<file path="src/rtl/instr_fetch_unit.sv">
// instr_fetch_unit: issues IMemory reads, tracks the one in-flight word and queues {pc, instr} for decode.
// Credit rule: a read is only issued when the FIFO is sure to have room for the returning word.
module instr_fetch_unit #(
    parameter int          ADDR_W   = 10,
    parameter int          DEPTH    = 2,
    parameter logic [31:0] RESET_PC = 32'h0
) (
    input  logic              clk,
    input  logic              rst,
    input  logic              fetch_en,
    input  logic              redirect_valid,
    input  logic [31:0]       redirect_pc,
    output logic              imem_en,
    output logic [ADDR_W-1:0] imem_addr,
    input  logic [31:0]       imem_rdata,
    output logic              out_valid,
    input  logic              out_ready,
    output logic [31:0]       out_pc,
    output logic [31:0]       out_instr
);
    localparam int PW = (DEPTH > 1) ? $clog2(DEPTH) : 1;
    localparam int CW = $clog2(DEPTH + 1);

    logic [31:0]   fetch_pc;
    logic [31:0]   inflight_pc;
    logic          inflight;
    logic [CW-1:0] count;
    logic [PW-1:0] rd_ptr;
    logic [PW-1:0] wr_ptr;
    logic [63:0]   fifo_mem [DEPTH];
    logic          pop;
    logic          issue;

    always_comb begin
        out_valid = (count != '0) & ~rst;
        pop       = out_valid & out_ready;
        issue     = fetch_en & ~redirect_valid & ~rst &
                    (({1'b0, count} + (CW+1)'(inflight)) < ((CW+1)'(DEPTH) + (CW+1)'(pop)));
        imem_en   = issue;
        imem_addr = fetch_pc[ADDR_W+1:2];
        out_pc    = fifo_mem[rd_ptr][63:32];
        out_instr = fifo_mem[rd_ptr][31:0];
    end

    always_ff @(posedge clk) begin
        if (rst) begin
            fetch_pc <= RESET_PC;
            inflight <= 1'b0;
            count    <= '0;
            rd_ptr   <= '0;
            wr_ptr   <= '0;
        end else begin
            inflight <= issue;
            if (issue) begin
                inflight_pc <= fetch_pc;
                fetch_pc    <= fetch_pc + 32'd4;
            end
            if (redirect_valid) begin
                fetch_pc <= redirect_pc & ~32'h3;
                count    <= '0;
                rd_ptr   <= '0;
                wr_ptr   <= '0;
            end else begin
                // a word is captured the cycle after its read, even if fetching has since paused
                if (inflight) begin
                    fifo_mem[wr_ptr] <= {inflight_pc, imem_rdata};
                    wr_ptr <= (wr_ptr == PW'(DEPTH - 1)) ? '0 : wr_ptr + 1'b1;
                end
                if (pop)
                    rd_ptr <= (rd_ptr == PW'(DEPTH - 1)) ? '0 : rd_ptr + 1'b1;
                count <= count + CW'(inflight) - CW'(pop);
            end
        end
    end
endmodule

</file>
<file path="config.mk">
export PLATFORM = ihp-sg13g2
export DESIGN_NAME = instr_fetch_unit
export DESIGN_NICKNAME = d
export VERILOG_FILES = /design/src/rtl/instr_fetch_unit.sv
export SDC_FILE = /design/constraint.sdc
export NUM_CORES = 1
export LEC_CHECK = 0
export BUFFER_PORTS_ARGS = -buffer_cell sg13g2_buf_2
export CORE_ASPECT_RATIO = 1.25
export CORE_MARGIN = 20
export CORE_UTILIZATION = 60
export DETAILED_ROUTE_END_ITERATION = 10
export HOLD_SLACK_MARGIN = 0.02
export PLACE_DENSITY = 0.9
export SYNTH_ARGS = -nofsm -noshare
export SYNTH_HDL_FRONTEND = slang
export SYNTH_SLANG_ARGS = --single-unit
</file>
<file path="constraint.sdc">
create_clock -name clk -period 2.9 [get_ports clk]
set_clock_uncertainty 0.15 [all_clocks]
set_input_delay 0.29 -clock clk [delete_from_list [all_inputs] [get_ports clk]]
set_output_delay 0.29 -clock clk [all_outputs]
set_load 0.05 [all_outputs]
</file>
==> results_dict.tcl, run 1 <==
set metrics [dict create \
    status "finished with violations" \
    failed_checks "max-fanout violations" \
    synth-simple-area-share 0.0691 \
    cp_slowest_cell "dlygate4sd3_1" \
    critPathTopFamily "buffers and inverters" \
    dp.cells 1011 \
    hold_start "redirect_pc[18]" \
    grt_antenna_before_repair 0 \
    ys.flop_type "dfrbpq_1" \
    ir_drop_v 0.00523 \
    cp.required_ns 2.46 \
    total_leakage_power_uw 0.480 \
    slew_viol_final 0 \
    setup_viol 0 \
    yosysMostFrequentCell "mux2_1" \
    p_per_area_nw_per_um2 353 \
    cts_setup_buffers 0 \
    synth_top_cell_by_area "dfrbpq_1" \
    min-delay-path-class "primary input to register" \
    worstHoldPathCells 3 \
    dr.pass1.iters 4 \
    postCtsResizedCells 0 \
    drc 0 \
    first_iter_violations 273 \
    r2r_setup_slack_ns 0.88 \
    maxCapViolCount 0 \
    crit_top_cell "buf_2" \
    tap_cells 0 \
    finalCritPeriodShare 0.705 \
    dp.final_hpwl_um 21300 \
    dieArea_sq_um 40900 \
    rr_worst_depth 7 \
    routed_wl_um 31300 \
    syn_avg_cell_area_sq_um 23.1 \
    synthDominantCellAreaShare 0.590 \
    area_growth_pct 31.9 \
    hold_buffers 57 \
    synth_comb_area_leader "multiplexers" \
    rsz0062_at_grt "no" \
    nets 1191 \
    fin_ws_ns 0.854 \
    initial_core_util 0.615 \
    drive_above_1_share 0.179 \
    pin_count 145 \
    grt_max_degree 17 \
    wl_per_cell_um 27.9 \
    vias_per_cell 5.59 \
    cts_root_buf "buf_8" \
    core_sq_um 25700 \
    clock-sinks 190 \
    cp_num_buf_inv 5 \
    critPathArrivalTime_ns 1.61 \
    grt_overflow 0 \
    ys_top_cells_by_area "dfrbpq_1, mux2_1, buf_1, a21oi_1, o21ai_1" \
    synth.distinct_cells 35 \
    synth_seq_area_share 0.590 \
    die_y_um 221 \
    clock_path_buffers 3 \
    postRouteAntennaNets 0 \
    r2r-start "fetch_pc[3]" \
    clkTransAtPathRegs_ns 0.03 \
    hold_violations 0 \
    hold_end "fetch_pc[18]" \
    synth_compound_area_frac 0.0458 \
    crit_type "primary input to output pin" \
    period_needed_ns 2.05 \
    fmax_mhz 489 \
    drv_fanout 1 \
    synth.cells.most_frequent "mux2_1, dfrbpq_1, buf_1" \
    synthMuxAreaShare 0.244 \
    r2r_end "fetch_pc[22]" \
    first_global_vias 6483 \
    cp-start-kind "primary input" \
    slew_headroom 0.823 \
    htreeDepth 5 \
    ys_ff_latch 190 \
    grt_pass1_wl_um 47200 \
    max_stage_delay_ns 0.36 \
    crit_path_end_kind "output pin" \
    ys_warn_count 1 \
    chipWidth_um 185 \
    crit_path_cell_trace "dlygate4sd3_1 > buf_2 > nor2_1 > a21o_1 > nand4_1 > inv_2 > buf_1 > buf_2" \
    vias 6275 \
    clk_latency_ns 0.37 \
    port_buffers 140 \
    synth_area_sq_um 15800 \
    gp_congestion 0.527 \
    synth_xor_area_frac 0.0120 \
    core.rowCount 47 \
    antenna_cells 0 \
    fin_util 0.811 \
    setup_tns_ns 0 \
    syn_inst 683 \
    numCtsBuffers 49 \
    cp_max_fo 7 \
    grt_use_total 0.103 \
    post-place-ws_ns 0.926 \
    cts_tree "built" \
    worst_slew_pin_slew_ns 0.443 \
    instances_no_fill 1122 \
]
-- per-layer routing --
metal | vias up | wire (um) | track usage | part of all wire
Metal5 | - | 0 | 0 | 0
Metal4 | 0 | 1060 | 0.000993 | 0.034
Metal3 | 165 | 12400 | 0.140 | 0.40
Metal2 | 2854 | 17900 | 0.287 | 0.57
Metal1 | 3256 | - | - | -
-- layout by cell type (no fill, tap or decap), types with 2 or more instances in the layout --
cell type        n
inv_1           13
and4_1           4
xor2_1           5
nor2_1          22
buf_16          16
a21oi_1         32
tielo            2
buf_2          145
a22oi_1         12
nor3_1           7
mux2_1         211
nand3_1         13
nor4_1           6
nand2_1         26
buf_8           33
nand4_1          9
o21ai_1         29
nor4_2           2
dfrbpq_1       190
dlygate4sd3_1   60
or2_1            2
xnor2_1          8
nor2b_1          6
tiehi          190
and2_1          15
a21o_1           3
buf_1           52
-- stage by stage --
stage	hold slack [ns]	power, uW	area (sq um)
final	0.0381	7350	20800
after CTS	0.0210	7350	20800
after floorplan	0.122	4620	17200
after global placement	0.133	4860	18300
after global routing	0.0341	7570	20800
after detailed placement	0.138	4880	18300
-- worst reg2reg max path, delay by kind of cell (launching register included) --
kind	cells	stage delay, ns
simple gates	4	1.04
flops	1	0.26
buf+inv	1	0.20
mux	1	0.17
compound gates	1	0.08
-- final cells by class --
class | count | area [sq um]
clock buffers | 49 | 1500
multi-input cells | 420 | 5850
fillers | 890 | 4860
repair buffers | 257 | 2670
clock inverters | 2 | 10.9
inverters | 12 | 67.1
flip-flops and latches | 190 | 9310
tie cells | 192 | 1390
-- state kept, by name, indices dropped and copies added, names as in the netlist, named ones only --
name         flops
count            2
fetch_pc        30
fifo_mem       124
inflight         1
inflight_pc     30
rd_ptr           1
wr_ptr           1
-- power breakdown --
| part | total (uW) | internal [uW] | switching [uW] |
|---|---|---|---|
| sequential | 4020 | 3900 | 115 |
| combinational | 905 | 373 | 532 |
| clock | 2430 | 1640 | 793 |
-- logic make-up (layout without fill, tap and decap cells) --
logic type | count (synthesis) | count (layout)
compound gates | 76 | 76
xor+xnor | 13 | 13
buf+inv | 71 | 320
flops | 190 | 190
mux | 212 | 212
other cells | 2 | 192
simple gates | 119 | 119
-- worst max-delay path by stage --
stage | from | endpoint | slack [ns] | cells after the start
floorplan | rst | fetch_pc[11] | 1.42 | 10
global placement | out_ready | fetch_pc[17] | 0.98 | 10
detailed placement | out_ready | fetch_pc[16] | 0.93 | 9
CTS | register | out_pc[12] | 0.79 | 5
global route | register | out_pc[12] | 0.67 | 5
finish | rst | imem_en | 0.85 | 8
No activity file was read; power rests on OpenSTA's default activity.
==> run 2: changes to the inputs <==
Settings changed: CORE_UTILIZATION 60 to 57, PLACE_DENSITY 0.9 to 0.87.
Clock period 2.9 ns to 2 ns, I/O delays scaled along.
==> run 2 against run 1 <==
Compared with the run above: the run still ends with max-fanout violations unresolved; sequential power grew 45%; worst hold slack gained 0.020 ns; final area grew 0.93%; non-clock buffer count grew 15; critical endpoint unchanged; highest routed layer is now Metal5.
==> results_dict.tcl, run 2 (same netlist as run 1, synthesis figures left out) <==
set metrics [dict create \
    tap_cells 0 \
    failed_checks "max-fanout violations" \
    largest_register "fifo_mem" \
    r2r-start "fetch_pc[11]" \
    crit_path_end_kind "output pin" \
    multi_input_area_sq_um 5850 \
    total_power_uw 10700 \
    clock_path_buffers 3 \
    r2r_end "fetch_pc[26]" \
    dp.final_hpwl_um 21300 \
    grt_antenna_before_repair 0 \
    fin_area_sq_um 21000 \
    n_fill_cell 982 \
    grt_overflow 0 \
    vias_per_cell 5.51 \
    port_buffers 140 \
    cp_slowest_cell "dlygate4sd3_1" \
    gp_congestion 0.541 \
    final_common_cell "mux2_1" \
    die_y_um 226 \
    nets 1206 \
    drc 0 \
    core_sq_um 26900 \
    grt_use_total 0.0989 \
    postRouteAntennaNets 0 \
    slew_headroom 0.864 \
    drv_fanout 1 \
    grt_max_degree 17 \
    hold_end "fetch_pc[4]" \
    rr_worst_depth 7 \
    seq_power_share 0.546 \
    reg_top3 "fifo_mem: 124 flops, fetch_pc: 30 flops, inflight_pc: 30 flops" \
    finalCritPeriodShare 0.891 \
    fmax_mhz 561 \
    crit_top_cell "buf_2" \
    total_leakage_power_uw 0.551 \
    sw_frac_of_total 0.196 \
    numCtsBuffers 49 \
    core.rowCount 48 \
    initial_core_util 0.586 \
    routed_wl_um 31400 \
    cts_setup_buffers 0 \
    max_stage_delay_ns 0.37 \
    r2r_setup_slack_ns 0.31 \
    worst_slew_pin_slew_ns 0.341 \
    largest_register_ffs 124 \
    dr.pass1.iters 4 \
    vias 6269 \
    register_area_sq_um 9310 \
    wl_per_cell_um 27.6 \
    chipWidth_um 189 \
    dieArea_sq_um 42700 \
    clkTransAtPathRegs_ns 0.03 \
    fin_ws_ns 0.217 \
    fin_util 0.780 \
    setup_tns_ns 0 \
    clock-sinks 190 \
    p_comb_frac 0.124 \
    hold_buffers 67 \
    p_int_uw 8580 \
    cts_root_buf "buf_8" \
    cts_tree "built" \
    first_global_vias 6536 \
    ir_drop_v 0.00413 \
    hold_violations 0 \
    area_growth_pct 33.1 \
    clock_power_share 0.331 \
    cp-start-kind "primary input" \
    period_needed_ns 1.78 \
    rsz0062_at_grt "no" \
    clk_latency_ns 0.38 \
    p_per_area_nw_per_um2 509 \
    grt_pass1_wl_um 47800 \
    antenna_cells 0 \
    cp.required_ns 1.65 \
    htreeDepth 5 \
    hold_start "fetch_en" \
    worstHoldPathCells 5 \
    place_area_sq_um 18400 \
    layout_common_cells "mux2_1, dfrbpq_1, tiehi, buf_2, dlygate4sd3_1" \
    maxCapViolCount 0 \
    status "finished with violations" \
    post-place-ws_ns 0.262 \
    crit_type "primary input to output pin" \
    setup_viol 0 \
    power_switching_uw 2100 \
    pin_count 145 \
    slew_viol_final 0 \
    first_iter_violations 287 \
    cp_max_fo 5 \
    postCtsResizedCells 0 \
    critPathArrivalTime_ns 1.43 \
    drive_above_1_share 0.182 \
    min-delay-path-class "primary input to register" \
    crit_path_cell_trace "dlygate4sd3_1 > buf_2 > nor2b_1 > nand2b_1 > nand4_1 > inv_2 > buf_1 > buf_2" \
]
==> run 2: cell types whose count changed in the layout (fill, tap and decap cells not counted), sizes merged <==
cell         before  now
dlygate4sd3      60   67
buf             246  254
==> run 2: layout make-up <==
cell class | count | area share
multi-input combinational | 420 | 0.279
timing repair buffer | 272 | 0.137
clock inverter | 2 | 0.000518
inverter | 12 | 0.00320
sequential | 190 | 0.443
clock buffer | 49 | 0.0716
tie | 192 | 0.0664
==> run 2: how the worst max path moves through the flow <==
stage	endpoint	slack (ns)	cells after the start	start
after floorplan	fetch_pc[27]	0.56	9	fetch_pc[3]
after global placement	fetch_pc[16]	0.30	9	out_ready
after detailed placement	fetch_pc[16]	0.26	9	out_ready
after CTS	out_pc[16]	0.20	4	register
after global routing	fetch_pc[23]	0.11	11	out_ready
final	imem_en	0.22	8	out_ready
==> run 2: routing by layer <==
metal   global-route usage  vias to the layer above  wire length [um]
Metal1                   -                     3282                 -
Metal2               0.275                     2821             17900
Metal3               0.135                      163             12400
Metal4             0.00219                        3              1080
Metal5                   0                        -                17
==> run 2: stage by stage <==
step,std cells,hold WS [ns]
final,1137,0.0578
after global routing,1137,0.0744
after floorplan,873,0.122
after CTS,1137,0.0388
after detailed placement,1019,0.141
after global placement,1019,0.134
==> run 2: critical path: cells and delay by family <==
| kind | cells | cell delay [ns] |
|---|---|---|
| buffers and inverters | 5 | 0.86 |
| AND/OR/NAND/NOR | 3 | 0.37 |
==> run 2: power by group through the flow <==
| stage | Sequential [uW] | Combinational (uW) | Clock (uW) |
|---|---|---|---|
| final | 5830 | 1320 | 3530 |
| after detailed placement | 5860 | 1220 | 0 |
| after floorplan | 5800 | 897 | 0 |
| after global placement | 5850 | 1200 | 0 |
| after CTS | 5820 | 1310 | 3550 |
| after global routing | 5860 | 1410 | 3720 |
